==> src/rtl/i2c_xfer_ctrl.sv <==
// Transaction sequencer in front of the udp_i2c master: issues one request at a time,
// buffers read bytes in a first-word fall-through FIFO and reports status/count on done.
module i2c_xfer_ctrl #(
  parameter int MAX_BYTES      = 16,
  parameter int TIMEOUT_CYCLES = 100000
) (
  input  logic       clk,
  input  logic       rst,
  input  logic       req_valid,
  output logic       req_ready,
  input  logic       req_read,
  input  logic [7:0] req_slave_addr,
  input  logic [7:0] req_cmd,
  input  logic [7:0] req_len,
  input  logic [7:0] req_wdata,
  output logic [7:0] i2c_slave_addr,
  output logic [7:0] mst_command_byte,
  output logic [7:0] mst_num_bytes,
  output logic [7:0] mst_din,
  output logic       mst_read,
  output logic       mst_write,
  input  logic       mst_data_out_valid,
  input  logic [7:0] mst_data_out,
  input  logic       mst_write_done,
  input  logic       i2c_arb_lost,
  output logic       i2c_arb_lost_clr,
  output logic       rd_valid,
  output logic [7:0] rd_data,
  input  logic       rd_ready,
  output logic       done,
  output logic [1:0] status,
  output logic [7:0] rd_count
);
  localparam int PW = $clog2(MAX_BYTES);
  localparam int TW = $clog2(TIMEOUT_CYCLES);
  localparam logic [TW-1:0] TIMER_LAST = TW'(TIMEOUT_CYCLES - 1);
  localparam logic [7:0]    MAX_LEN    = 8'(MAX_BYTES);

  localparam logic [2:0] S_IDLE    = 3'd0;
  localparam logic [2:0] S_ISSUE   = 3'd1;
  localparam logic [2:0] S_WAIT_RD = 3'd2;
  localparam logic [2:0] S_WAIT_WR = 3'd3;
  localparam logic [2:0] S_FINISH  = 3'd4;

  localparam logic [1:0] ST_OK      = 2'd0;
  localparam logic [1:0] ST_TIMEOUT = 2'd1;
  localparam logic [1:0] ST_ARB     = 2'd2;
  localparam logic [1:0] ST_BAD_LEN = 2'd3;

  logic [2:0]    state_reg;
  logic          read_reg;
  logic [TW-1:0] timer_reg;
  logic [7:0]    byte_cnt_reg;
  logic [1:0]    xfer_status_reg;
  logic [7:0]    byte_cnt_next;
  logic          in_wait;
  logic          timed_out;
  logic          push;
  logic          pop;

  logic [7:0]    fifo_mem [MAX_BYTES];
  logic [PW-1:0] wr_ptr_reg;
  logic [PW-1:0] rd_ptr_reg;
  logic [PW:0]   count_reg;

  assign in_wait          = (state_reg == S_WAIT_RD) || (state_reg == S_WAIT_WR);
  assign timed_out        = (timer_reg == TIMER_LAST);
  assign byte_cnt_next    = byte_cnt_reg + 8'd1;
  assign req_ready        = (state_reg == S_IDLE);
  assign mst_read         = (state_reg == S_ISSUE) && read_reg;
  assign mst_write        = (state_reg == S_ISSUE) && !read_reg;
  assign i2c_arb_lost_clr = in_wait && i2c_arb_lost;
  // A byte arriving together with arbitration loss is dropped.
  assign push             = (state_reg == S_WAIT_RD) && mst_data_out_valid && !i2c_arb_lost;
  assign pop              = rd_valid && rd_ready;
  assign rd_valid         = (count_reg != '0);
  assign rd_data          = fifo_mem[rd_ptr_reg];

  always_ff @(posedge clk or posedge rst) begin
    if (rst) begin
      state_reg        <= S_IDLE;
      read_reg         <= 1'b0;
      timer_reg        <= '0;
      byte_cnt_reg     <= '0;
      xfer_status_reg  <= ST_OK;
      i2c_slave_addr   <= '0;
      mst_command_byte <= '0;
      mst_num_bytes    <= '0;
      mst_din          <= '0;
      done             <= 1'b0;
      status           <= ST_OK;
      rd_count         <= '0;
    end else begin
      done <= 1'b0;
      case (state_reg)
        S_IDLE: begin
          if (req_valid) begin
            i2c_slave_addr   <= req_slave_addr;
            mst_command_byte <= req_cmd;
            mst_num_bytes    <= req_len;
            mst_din          <= req_wdata;
            read_reg         <= req_read;
            byte_cnt_reg     <= '0;
            timer_reg        <= '0;
            if (req_read && ((req_len == 8'd0) || (req_len > MAX_LEN))) begin
              xfer_status_reg <= ST_BAD_LEN;
              state_reg       <= S_FINISH;
            end else begin
              state_reg <= S_ISSUE;
            end
          end
        end
        S_ISSUE: state_reg <= read_reg ? S_WAIT_RD : S_WAIT_WR;
        S_WAIT_RD: begin
          if (i2c_arb_lost) begin
            xfer_status_reg <= ST_ARB;
            state_reg       <= S_FINISH;
          end else if (push) begin
            byte_cnt_reg <= byte_cnt_next;
            timer_reg    <= '0;
            if (byte_cnt_next == mst_num_bytes) begin
              xfer_status_reg <= ST_OK;
              state_reg       <= S_FINISH;
            end
          end else if (timed_out) begin
            xfer_status_reg <= ST_TIMEOUT;
            state_reg       <= S_FINISH;
          end else begin
            timer_reg <= timer_reg + 1'b1;
          end
        end
        S_WAIT_WR: begin
          if (i2c_arb_lost) begin
            xfer_status_reg <= ST_ARB;
            state_reg       <= S_FINISH;
          end else if (mst_write_done) begin
            xfer_status_reg <= ST_OK;
            state_reg       <= S_FINISH;
          end else if (timed_out) begin
            xfer_status_reg <= ST_TIMEOUT;
            state_reg       <= S_FINISH;
          end else begin
            timer_reg <= timer_reg + 1'b1;
          end
        end
        S_FINISH: begin
          done      <= 1'b1;
          status    <= xfer_status_reg;
          rd_count  <= byte_cnt_reg;
          state_reg <= S_IDLE;
        end
        default: state_reg <= S_IDLE;
      endcase
    end
  end

  // Storage carries no reset; only the pointers and occupancy define contents.
  always_ff @(posedge clk) begin
    if (push) fifo_mem[wr_ptr_reg] <= mst_data_out;
  end

  always_ff @(posedge clk or posedge rst) begin
    if (rst) begin
      wr_ptr_reg <= '0;
      rd_ptr_reg <= '0;
      count_reg  <= '0;
    end else begin
      if (push) wr_ptr_reg <= wr_ptr_reg + 1'b1;
      if (pop)  rd_ptr_reg <= rd_ptr_reg + 1'b1;
      case ({push, pop})
        2'b10:   count_reg <= count_reg + 1'b1;
        2'b01:   count_reg <= count_reg - 1'b1;
        default: count_reg <= count_reg;
      endcase
    end
  end
endmodule
==> config.mk <==
export PLATFORM = ihp-sg13g2
export DESIGN_NAME = i2c_xfer_ctrl
export DESIGN_NICKNAME = d
export VERILOG_FILES = /design/src/rtl/i2c_xfer_ctrl.sv
export SDC_FILE = /design/constraint.sdc
export NUM_CORES = 1
export LEC_CHECK = 0
export ABC_AREA = 1
export CAP_MARGIN = 25
export CELL_PAD_IN_SITES_DETAIL_PLACEMENT = 1
export CELL_PAD_IN_SITES_GLOBAL_PLACEMENT = 2
export CORE_MARGIN = 20
export CORE_UTILIZATION = 36
export DETAILED_ROUTE_END_ITERATION = 7
export DONT_BUFFER_PORTS = 1
export PLACE_DENSITY = 0.8
export SYNTH_ARGS = -nofsm -noshare
export SYNTH_HDL_FRONTEND = slang
export SYNTH_SLANG_ARGS = --single-unit
==> constraint.sdc <==
create_clock -name clk -period 2.4 [get_ports clk]
set_input_delay 0.12 -clock clk [delete_from_list [all_inputs] [get_ports clk]]
set_output_delay 0.12 -clock clk [all_outputs]
set_load 0.05 [all_outputs]
# Yosys cells after proc, flatten, opt, wreduce, memory -nomap -nowiden
# Memory sizes are Yosys's and may differ from the RTL's.
# Cells that the tools add are included.
word_totals:
  mem_count: 1
  mem_bits_rw: 128
  elab_cells: 94
  in_bits: 48
  out_inout_bits: 56
  ff_bits: 87
classes:
  n_addsub: 6
  n_reduce_logical: 22
  n_lt_le_gt_ge: 1
  muxes: 34
  n_eq_ne: 15
memory_table:
  columns: ["memory", "words", "word_bits", "rd", "rd_ports_with_merged_regs", "write_ports", "line_no", "rtl"]
  rows:
  - ["fifo_mem", 16, 8, 1, 0, 1, "61", "logic [7:0] fifo_mem [MAX_BYTES];"]
ops:
  columns: ["cell", "count"]
  rows:
  - ["$mux W17", 6]
  - ["$pmux W17 S3", 1]
  - ["$mux W3", 8]
  - ["$mux W8", 3]
  - ["$add A17 B1 Y17 const B", 1]
  - ["$eq A17 B17 Y1 const B", 1]
  - ["$mux W2", 8]
  - ["$pmux W8 S2", 1]
  - ["$pmux W3 S4", 1]
  - ["$ne A2 B2 Y1 const B", 5]
  - ["$pmux W5 S2", 1]
  - ["$add A4 B1 Y4 const B", 2]
  - ["$add A8 B1 Y8 const B", 1]
  - ["$eq A8 B8 Y1", 1]
  - ["$gt A8 B5 Y1 const B", 1]
  - ["$logic_not A8 Y1", 1]
  - ["$reduce_and A4 Y1", 2]
  - ["$logic_and A1 B1 Y1", 7]
  - ["$eq A3 B2 Y1 const B", 2]
  - ["$pmux W2 S3", 1]
  - ["$add A5 B1 Y5 const B", 1]
  - ["$reduce_and A5 Y1", 1]
  - ["$reduce_bool A5 Y1", 1]
  - ["$sub A5 B1 Y5 const B", 1]
  - ["other kinds (13)", 20]

# Depth between registers and ports, before layout
# Gate-level depths: netlist of the first run.
logic_depth:
  ltp_word: 6
  depth_mapped: 14
  mapped_depth_nobuf: 13

# Worst setup path after synthesis of the first run
# No wires, ideal clock.
synth_timing:
  kind: "reg2reg"
  startpoint: "register count_reg[2]"
  endpoint: "register count_reg[4]"
  path_slack_ns: 0.659
  required_ns: 2.281
  n_path_buf: 1
  arrival_time_ns: 1.622
  path_stages_with_launch: 12
  path_cell_list: "dfrbpq_1 nor2_1 nand4_1 and2_1 buf_1 nand2_2 xnor2_1 a21oi_1 o21ai_1 nand2_1 nand2_1 nand2_1"
synth_between:
  elab_chain_len: 4
  elab_cells_between_ends: 8
  cone_classes: "add/sub (2); eq/ne (2); mux (1); reduce/logical (3)"
synth_rtl:
  columns: ["element", "line_no", "rtl"]
  rows:
  - ["start: declaration", "64", "logic [PW:0] count_reg;"]
  - ["start signal: assignment", "171", "2'b10: count_reg <= count_reg + 1'b1;"]
  - ["start signal: assignment", "172", "2'b01: count_reg <= count_reg - 1'b1;"]
  - ["start signal: assignment", "173", "default: count_reg <= count_reg;"]
  - ["$reduce_bool A5 Y1 *", "76", "assign rd_valid = (count_reg != '0);"]
  - ["via rd_valid", "27", "output logic rd_valid,"]
  - ["$logic_and A1 B1 Y1 *", "75", "assign pop = rd_valid && rd_ready;"]
  - ["$eq A2 B1 Y1 or $eq A2 B2 Y1 (tied branches)", "170", "case ({push, pop})"]
  - ["$pmux W5 S2 or $reduce_bool A2 Y1 (tied branches)", null, null]
# The timed path passes the listed nets; every way through them passes the cells marked *.
# A chain may end at the register's enable or synchronous reset.

# Worst setup path after layout of the first run
layout_timing:
  startpoint: "register rd_ptr_reg[0]"
  endpoint: "output port rd_data[3]"
layout_between:
  elab_chain_len: 1
layout_rtl:
  columns: ["element", "line_no", "rtl"]
  rows:
  - ["start: declaration", "63", "logic [PW-1:0] rd_ptr_reg;"]
  - ["start signal: assignment", "169", "if (pop) rd_ptr_reg <= rd_ptr_reg + 1'b1;"]
  - ["$mem_v2 Z16 W8", null, null]
  - ["end: declaration", "28", "output logic [7:0] rd_data,"]
# No other way between the ends.

==> flow_metrics.tcl, run 1 <==
set metrics [dict create \
    setup_viol_count_final 0 \
    crit_path_end_kind "output port" \
    ios 104 \
    fin_worst_hold_slack_ps 45.7 \
    crit_required_ps 2280 \
    die_area_um2 70500 \
    worstSkewPairLatency_ps 300 \
    critPathKind "reg -> out" \
    fin_area_um2 21500 \
    post_cts.resized_instances 0 \
    postCtsSetupBuffers 0 \
    gp_congestion 0.454 \
    tapCellCount 0 \
    max-clock-path-buffers 3 \
    first_global_vias 8502 \
    grt.total_usage_pct 7.29 \
    nNetsFinal 1387 \
    max_ffs_per_register 128 \
    areaGrowthSynthToFinish_pct 17.7 \
    buffer_ports.inserted 0 \
    count_of_maximum_capacitance_violations 0 \
    mean_cell_area_of_the_mapped_netlist_um2 16.7 \
    timing_worst_slew_pin_value_ps 495 \
    cts_tree "done" \
    synth_top_cells_by_count "nand2_1, dfrbpq_1, o21ai_1, inv_1, nand3_1" \
    period_minus_slack_ps 2050 \
    metal2_length_mm 21.8 \
    synthesis.area_um2 18300 \
    critical_path_buf_inv_count 4 \
    run_status "complete, no violations" \
    final_max_slew_viol_count 0 \
    leakage_nw 1730 \
    grt_pass1_wl_mm 60.1 \
    post-synth-top-count-cell "nand2_1" \
    max_incr_delay_on_cp_ps 260 \
    cp_data_arrival_time_ps 1930 \
    synth_top_cell_area_share_pct 57.5 \
    drv_fanout 0 \
    clock-sinks 215 \
    final_hold_viol_count 0 \
    die-height_um 266 \
    crit_path_max_fanout 8 \
    sum_of_negative_setup_slack_ps 0 \
    placementRows 58 \
    routed-via-count 7945 \
    fin_crit_sh_pct 85.6 \
    cp_num_cells 9 \
    core-area_um2 49400 \
    synth_area_leaders "dfrbpq_1, o21ai_1, nand2_1" \
    power.ir.vdd_worst_uv 12900 \
    crit_path_top_delay_cell "buf_1" \
    count_of_inserted_antenna_diode_cells 0 \
    r2r.worst_path.cells 10 \
    yosys_most_used_dff "dfrbpq_1" \
    metal4WireLength_um 335 \
    htreeDepth 2 \
    metal3RoutedLength_mm 17.0 \
    clk_pin_slew_ps 30 \
    synth_seq_cells 215 \
    timing.critical_path.mode_cell "buf_1" \
    holdBufCountCts 39 \
    design_power_total_mw 12.6 \
    root_buffer "buf_8" \
    detailedRoute.firstIterationViolations 280 \
    finalClockSkew_ps 9.59 \
    timing.critical_path.max_delay_family "buffers and inverters" \
    antenna_found_initial 0 \
    grt_max_degree 9 \
    syn_inst 1094 \
    drt_wl_total_mm 39.1 \
    synth_area_leader_cell "dfrbpq_1" \
    filler_cell_count 3370 \
    place_hpwl_mm 29.4 \
    route.detailed.wl_per_inst_um 29.2 \
    fmax_mhz 487 \
    drive_gt1_share_pct 4.85 \
    hold_path_depth 2 \
    worstHoldPathType "in -> reg" \
    max-slew-margin-rel_pct 80.3 \
    pwr_density_cell_nw_per_um2 584 \
    synth.yosys.seq_area_share_pct 57.5 \
    drt_drc_violations_left 0 \
    floorplan.initialDensity_pct 37.1 \
    placed_cell_area_um2 19500 \
    crit_path_start_kind "register" \
    number_of_nets_with_antenna_violations_after_routing 0 \
    detailedRoute.firstPassIterationCount 4 \
    critical_path_cell_by_cell "buf_1 -> nand2_1 -> inv_1 -> buf_1 -> buf_1 -> a221oi_1 -> o21ai_1 -> nand3_1 -> nand2_1" \
    synthDistinctLibCells 27 \
    routed_via_density 5.93 \
    grt-ovfl-total 0 \
    sequential_cell_area_um2 10500 \
    multi_input_area_um2 6860 \
    cts_made_buffers 32 \
    synth-warning-count 1 \
    die_w_um 266 \
    grt_setup_unrepaired "false" \
    reg2reg_setup_slack_ps 540 \
]
[area by class of cell]
type,count,share of cell area (%)
multi-input combinational,745,31.9
tie,128,4.31
timing repair buffer,146,6.66
clock buffer,33,6.44
sequential,215,48.9
clock inverter,1,0.0253
inverter,71,1.82
[report_power, final]
group          internal (mW)  switching (mW)
clock                   1.84            1.04
sequential              6.14           0.939
combinational          0.917            1.70
total                   8.90            3.68
[worst register-to-register path: cells and delay by family (launching register included)]
| family | cells | stage delay [ps] |
|---|---|---|
| AND/OR/NAND/NOR | 6 | 950 |
| buffers and inverters | 3 | 460 |
| flip-flops | 1 | 190 |
| AO/OA/AOI/OAI | 1 | 110 |
[path summary, 6_finish.rpt]
kind / startpoint / to
worst min-delay path: mst_data_out[5] / fifo_mem[2][5]$_DFFE_PP_
worst max-delay path: rd_ptr_reg[0]$_DFFE_PP0P_ / rd_data[3]
worst min register to register: fifo_mem[13][4]$_DFFE_PP_ / fifo_mem[13][4]$_DFFE_PP_
min in group asynchronous: rst / mst_din[3]$_DFFE_PP0P_
max in group asynchronous: rst / done$_DFF_PP0_
worst max register to register: state_reg[1]$_DFFE_PP0P_ / fifo_mem[14][6]$_DFFE_PP_
[cell usage in the layout, fill, tap and decap left out, drive strengths merged]
master       instances
nand2              238
dfrbpq             215
o21ai              203
buf                140
tiehi              128
inv                 72
nand3               63
nor2                53
a21oi               45
dlygate4sd3         39
nand2b              38
mux2                32
xnor2               17
a221oi              13
nor3                12
a22oi                9
nand4                7
nor2b                5
xor2                 3
nor4                 2
a21o                 2
and2                 2
nand3b               1
[logic make-up (layout without fill, tap and decap cells)]
logic type | count (synthesis) | count (layout) | share of synthesized area, %
and+or+nand+nor | 421 | 421 | 18.7
AOI/OAI and AO/OA | 272 | 272 | 14.0
DFF | 215 | 215 | 57.5
buffers and inverters | 133 | 251 | 4.95
muxes | 32 | 32 | 3.17
xor gates and xnor gates | 20 | 20 | 1.59
other | 1 | 128 | 0.0396
[through the flow]
stage | setup WS (ps) | std cells | util, %
floorplan | 567 | 1221 | -
global placement | 621 | 1266 | 39.5
detailed placement | 561 | 1266 | 39.5
CTS | 344 | 1339 | 43.7
global route | 185 | 1339 | 43.7
finish | 346 | 1339 | 43.7
[metal layers]
layer	track usage, %	share of wire [%]
Metal2	18.3	56
Metal3	11.5	43
Metal4	0.0678	0.86
Metal5	0	0.023
No activity file was read; power rests on OpenSTA's default activity.
==> inputs of run 2 (changes only) <==
--- a/config.mk
+++ b/config.mk
@@ -9,6 +9,7 @@
 export CAP_MARGIN = 25
 export CELL_PAD_IN_SITES_DETAIL_PLACEMENT = 1
 export CELL_PAD_IN_SITES_GLOBAL_PLACEMENT = 2
+export CORE_ASPECT_RATIO = 0.5
 export CORE_MARGIN = 20
 export CORE_UTILIZATION = 36
 export DETAILED_ROUTE_END_ITERATION = 7
==> flow_metrics.tcl, run 2 (synthesis results as in run 1) <==
set metrics [dict create \
    first_global_vias 8708 \
    period_minus_slack_ps 1920 \
    fin_crit_sh_pct 80.1 \
    timing_worst_slew_pin_value_ps 481 \
    crit_path_max_fanout 8 \
    routed-via-count 8053 \
    cts_tree "done" \
    final_common_cell "nand2_1" \
    timing.critical_path.mode_cell "o21ai_1" \
    routed_via_density 6.03 \
    detailedRoute.firstIterationViolations 328 \
    r2r.worst_path.cells 11 \
    worstHoldPathType "in -> reg" \
    ios 104 \
    filler_cell_count 3373 \
    detailedRoute.firstPassIterationCount 4 \
    setup_viol_count_final 0 \
    max-slew-margin-rel_pct 80.8 \
    clk_pin_slew_ps 30 \
    buffer_ports.inserted 0 \
    cts_made_buffers 32 \
    place_hpwl_mm 30.1 \
    max_ffs_per_register 128 \
    areaGrowthSynthToFinish_pct 17.8 \
    placementRows 41 \
    crit_path_top_delay_cell "buf_1" \
    cp_data_arrival_time_ps 1800 \
    tapCellCount 0 \
    number_of_nets_with_antenna_violations_after_routing 0 \
    htreeDepth 2 \
    worstSkewPairLatency_ps 250 \
    finalClockSkew_ps 5.06 \
    nNetsFinal 1384 \
    die_area_um2 71600 \
    drt_drc_violations_left 0 \
    post-route-worst-setup-slack_ps 478 \
    fin_worst_hold_slack_ps 36.6 \
    metal2_length_mm 22.8 \
    hold_end "state_reg[0]$_DFFE_PP0P_" \
    core-area_um2 49400 \
    reg2reg_setup_slack_ps 490 \
    metal3RoutedLength_mm 16.9 \
    post_cts.resized_instances 0 \
    sequential_cell_area_um2 10500 \
    pwr_density_cell_nw_per_um2 594 \
    dpl.cell_count 1267 \
    run_status "complete, no violations" \
    critical_path_cell_by_cell "inv_1 -> nor2_1 -> buf_1 -> a22oi_1 -> o21ai_1 -> o21ai_1 -> o21ai_1 -> buf_1" \
    timing.rr.end "fifo_mem[2][4]$_DFFE_PP_" \
    final_max_slew_viol_count 0 \
    grt-ovfl-total 0 \
    hold_path_depth 3 \
    drt_wl_total_mm 40.2 \
    count_of_maximum_capacitance_violations 0 \
    max_incr_delay_on_cp_ps 280 \
    power.ir.vdd_worst_uv 8490 \
    gp_congestion 0.455 \
    place_ws_ps 528 \
    timing.rr.start "state_reg[1]$_DFFE_PP0P_" \
    leakage_nw 1730 \
    grt_pass1_wl_mm 61.8 \
    floorplan.initialDensity_pct 37.1 \
    grt_max_degree 9 \
    final_cells 1336 \
    multi_input_area_um2 6860 \
    route.detailed.wl_per_inst_um 30.1 \
    routed.top_layer "Metal4" \
    clock-sinks 215 \
    drv_fanout 0 \
    crit_path_end_kind "output port" \
    die-height_um 199 \
    count_of_inserted_antenna_diode_cells 0 \
    final_hold_viol_count 0 \
    grt.total_usage_pct 7.28 \
    root_buffer "buf_16" \
    antenna_found_initial 0 \
    most-common-layout-cells "nand2_1, dfrbpq_1, o21ai_1" \
    metal4WireLength_um 496 \
    die_w_um 359 \
    sum_of_negative_setup_slack_ps 0 \
    max-clock-path-buffers 3 \
    grt_setup_unrepaired "false" \
    drive_gt1_share_pct 4.64 \
    fmax_mhz 520 \
    crit_path_start_kind "register" \
    crit_required_ps 2280 \
    critPathKind "reg -> out" \
    min_from "mst_write_done" \
]
## run 2: cell count changes in the layout (fill, tap and decap cells not counted)
cell           previous run  this run
buf_1                   103       107
buf_16                   28        33
buf_2                     3         1
buf_8                     6         0
dlygate4sd3_1            39        35
## run 2: stage by stage
stage | utilization [%] | power [mW] | instance area (µm²)
floorplan | - | 8.85 | 19200
finish | 43.7 | 12.8 | 21600
CTS | 43.6 | 12.9 | 21600
global placement | 39.5 | 9.63 | 19500
global route | 43.7 | 13.4 | 21600
detailed placement | 39.5 | 9.73 | 19500
## run 2: worst max-delay path by stage
stage | start | endpoint | slack, ps | cells past startpoint
after floorplan | rst | byte_cnt_reg[0]$_DFFE_PP0P_ | 570 | 1
after global placement | state_reg[1]$_DFFE_PP0P_ | fifo_mem[2][1]$_DFFE_PP_ | 590 | 12
after detailed placement | state_reg[1]$_DFFE_PP0P_ | fifo_mem[2][4]$_DFFE_PP_ | 530 | 11
after CTS | rd_ptr_reg[1]$_DFFE_PP0P_ | rd_data[0] | 430 | 8
after global routing | rd_ptr_reg[1]$_DFFE_PP0P_ | rd_data[2] | 230 | 8
final | rd_ptr_reg[1]$_DFFE_PP0P_ | rd_data[0] | 480 | 8
## run 2: power by group
| group | total, mW | switching [mW] | internal [mW] |
|---|---|---|---|
| Sequential | 7.10 | 0.958 | 6.14 |
| Clock | 3.09 | 1.08 | 2.00 |
| Combinational | 2.63 | 1.72 | 0.911 |
## run 2: worst max-delay path, delay by kind of cell (launching register included)
| family | cells | cell delay [ps] |
|---|---|---|
| buf+inv | 3 | 670 |
| compound gates | 4 | 410 |
| simple gates | 1 | 270 |
| flops | 1 | 190 |
## run 2: area by class of cell
| type | instances | area share [%] |
|---|---|---|
| Inverter | 71 | 1.82 |
| Multi-Input combinational cell | 745 | 31.8 |
| Clock inverter | 1 | 0.0252 |
| Timing Repair Buffer | 143 | 6.29 |
| Tie cell | 128 | 4.31 |
| Sequential cell | 215 | 48.8 |
| Clock buffer | 33 | 6.94 |
## run 2: repair_timing
action / 4_1_cts / 5_1_grt
hold buffers: 34 / 1
setup buffers: 0 / 0
hold endpoints to repair: 34 / 1
## run 2: layer usage
layer   track usage [%]  vias up
Metal5                0        -
Metal3             11.2       87
Metal2             18.7     3779
Metal4          0.00603        0
Metal1                -     4187
==> inputs of run 3 (changes only) <==
--- a/config.mk
+++ b/config.mk
@@ -14,7 +14,7 @@
 export CORE_UTILIZATION = 36
 export DETAILED_ROUTE_END_ITERATION = 7
 export DONT_BUFFER_PORTS = 1
-export PLACE_DENSITY = 0.8
+export PLACE_DENSITY = 0.82
 export SYNTH_ARGS = -nofsm -noshare
 export SYNTH_HDL_FRONTEND = slang
 export SYNTH_SLANG_ARGS = --single-unit
==> constraint.sdc (replaced) <==
create_clock -name clk -period 1.6 [get_ports clk]
set_input_delay 0.08 -clock clk [delete_from_list [all_inputs] [get_ports clk]]
set_output_delay 0.08 -clock clk [all_outputs]
set_load 0.05 [all_outputs]
==> flow_metrics.tcl, run 3 (synthesis results as in run 1) <==
set metrics [dict create \
    cts_tree "done" \
    antenna_found_initial 0 \
    timing.rr.end "timer_reg[16]$_DFFE_PP0P_" \
    die_w_um 359 \
    areaGrowthSynthToFinish_pct 22.8 \
    count_of_inserted_antenna_diode_cells 0 \
    worstSkewPairLatency_ps 250 \
    root_buffer "buf_16" \
    grt_max_degree 9 \
    route.detailed.wl_per_inst_um 28.6 \
    finalCoreUtilization_pct 45.5 \
    timing_worst_slew_pin_value_ps 482 \
    final_cells 1405 \
    buffer_ports.inserted 0 \
    final_common_cell "nand2_1" \
    drt_drc_violations_left 0 \
    crit_path_end_kind "register" \
    period_minus_slack_ps 1550 \
    detailedRoute.firstPassIterationCount 4 \
    fin_area_um2 22500 \
    setup_viol_count_final 0 \
    die-height_um 199 \
    finalClockSkew_ps 9.95 \
    timing.rr.start "timer_reg[0]$_DFFE_PP0P_" \
    cts_made_buffers 32 \
    place_ws_ps 5.02 \
    run_status "complete, no violations" \
    floorplan.initialDensity_pct 37.1 \
    fin_crit_sh_pct 96.8 \
    grt-ovfl-total 0 \
    fmax_mhz 646 \
    pwr_density_cell_nw_per_um2 877 \
    cp_data_arrival_time_ps 1680 \
    worstHoldPathType "in -> async" \
    drt_wl_total_mm 40.2 \
    max_ffs_per_register 128 \
    tapCellCount 0 \
    gp_congestion 0.455 \
    leakage_nw 1680 \
    sum_of_negative_setup_slack_ps 0 \
    crit_path_start_kind "register" \
    r2r.worst_path.cells 11 \
    die_area_um2 71600 \
    dpl.cell_count 1309 \
    fin_worst_hold_slack_ps 34.7 \
    detailedRoute.firstIterationViolations 323 \
    clk_pin_slew_ps 30 \
    critPathKind "reg -> reg" \
    drv_fanout 0 \
    power.ir.vdd_worst_uv 15900 \
    nNetsFinal 1453 \
    max-clock-path-buffers 3 \
    placementRows 41 \
    final_max_slew_viol_count 0 \
    grt_setup_unrepaired "true" \
    max-slew-margin-rel_pct 80.8 \
    ios 104 \
    clock-sinks 215 \
    final_hold_viol_count 0 \
    post-route-worst-setup-slack_ps 51.7 \
    drive_gt1_share_pct 10.0 \
    reg2reg_setup_slack_ps 50 \
    routed_via_density 5.96 \
    crit_path_max_fanout 4 \
    first_global_vias 8768 \
    core-area_um2 49400 \
    count_of_maximum_capacitance_violations 0 \
    grt_pass1_wl_mm 60.9 \
    placed_cell_area_um2 20100 \
    routed-via-count 8376 \
    most-common-layout-cells "nand2_1, dfrbpq_1, o21ai_1" \
    crit_required_ps 1730 \
    grt.total_usage_pct 7.10 \
    place_hpwl_mm 29.9 \
    htreeDepth 2 \
    number_of_nets_with_antenna_violations_after_routing 0 \
    design_power_total_mw 19.7 \
]
-- run 3: how the worst max path moves through the flow --
stage / start / end / slack, ps / depth (start not counted)
after floorplan: count_reg[3]$_DFFE_PP0P_ / count_reg[4]$_DFFE_PP0P_ / -100 / 11
after global routing: timer_reg[0]$_DFFE_PP0P_ / timer_reg[16]$_DFFE_PP0P_ / -50 / 11
after global placement: byte_cnt_reg[0]$_DFFE_PP0P_ / xfer_status_reg[0]$_DFFE_PP0P_ / 90 / 12
after CTS: rd_ptr_reg[0]$_DFFE_PP0P_ / rd_data[2] / 5 / 9
final: timer_reg[0]$_DFFE_PP0P_ / timer_reg[16]$_DFFE_PP0P_ / 50 / 11
after detailed placement: byte_cnt_reg[0]$_DFFE_PP0P_ / xfer_status_reg[0]$_DFFE_PP0P_ / 5 / 12
-- run 3: per-layer routing --
metal	vias up	share of wire (%)	wire [µm]	global-route usage [%]
Metal1	4328	-	-	-
Metal2	3944	57	23000	18.3
Metal3	102	41	16500	10.9
Metal4	2	1.6	643	0
Metal5	-	0.012	5	0
-- run 3: repair_timing --
action | 4_1_cts | 5_1_grt
endpoints found under the hold margin | 34 | 0
hold buffers | 35 | 0
resized for setup | 5 | 34
setup endpoints to repair | 9 | 130
pin swaps | 3 | 21
setup buffers | 2 | 25
cloned | 0 | 0
-- run 3: cell type report --
type	count	area [µm²]
clock buffer	33	1500
tie	128	929
sequential	215	10500
clock inverter	1	5.44
timing repair buffer	212	2180
fill	3343	26900
multi-input combinational	745	6910
inverter	71	405
-- run 3: critical path: stages (launching register included) --
cell and delay, ps:
dfrbpq_2 190, nand2_2 70, nor3_2 150, nand4_1 220, nor3_2 150, nand3_1 160, nor3_2 150, nand3_1 150
nand2_2 70, nand2_2 50, nand2_2 40, nand2_2 30
-- run 3: power by group --
group          switching (mW)  internal (mW)
clock network            1.59           3.00
registers                1.24           9.23
logic                    2.85           1.80
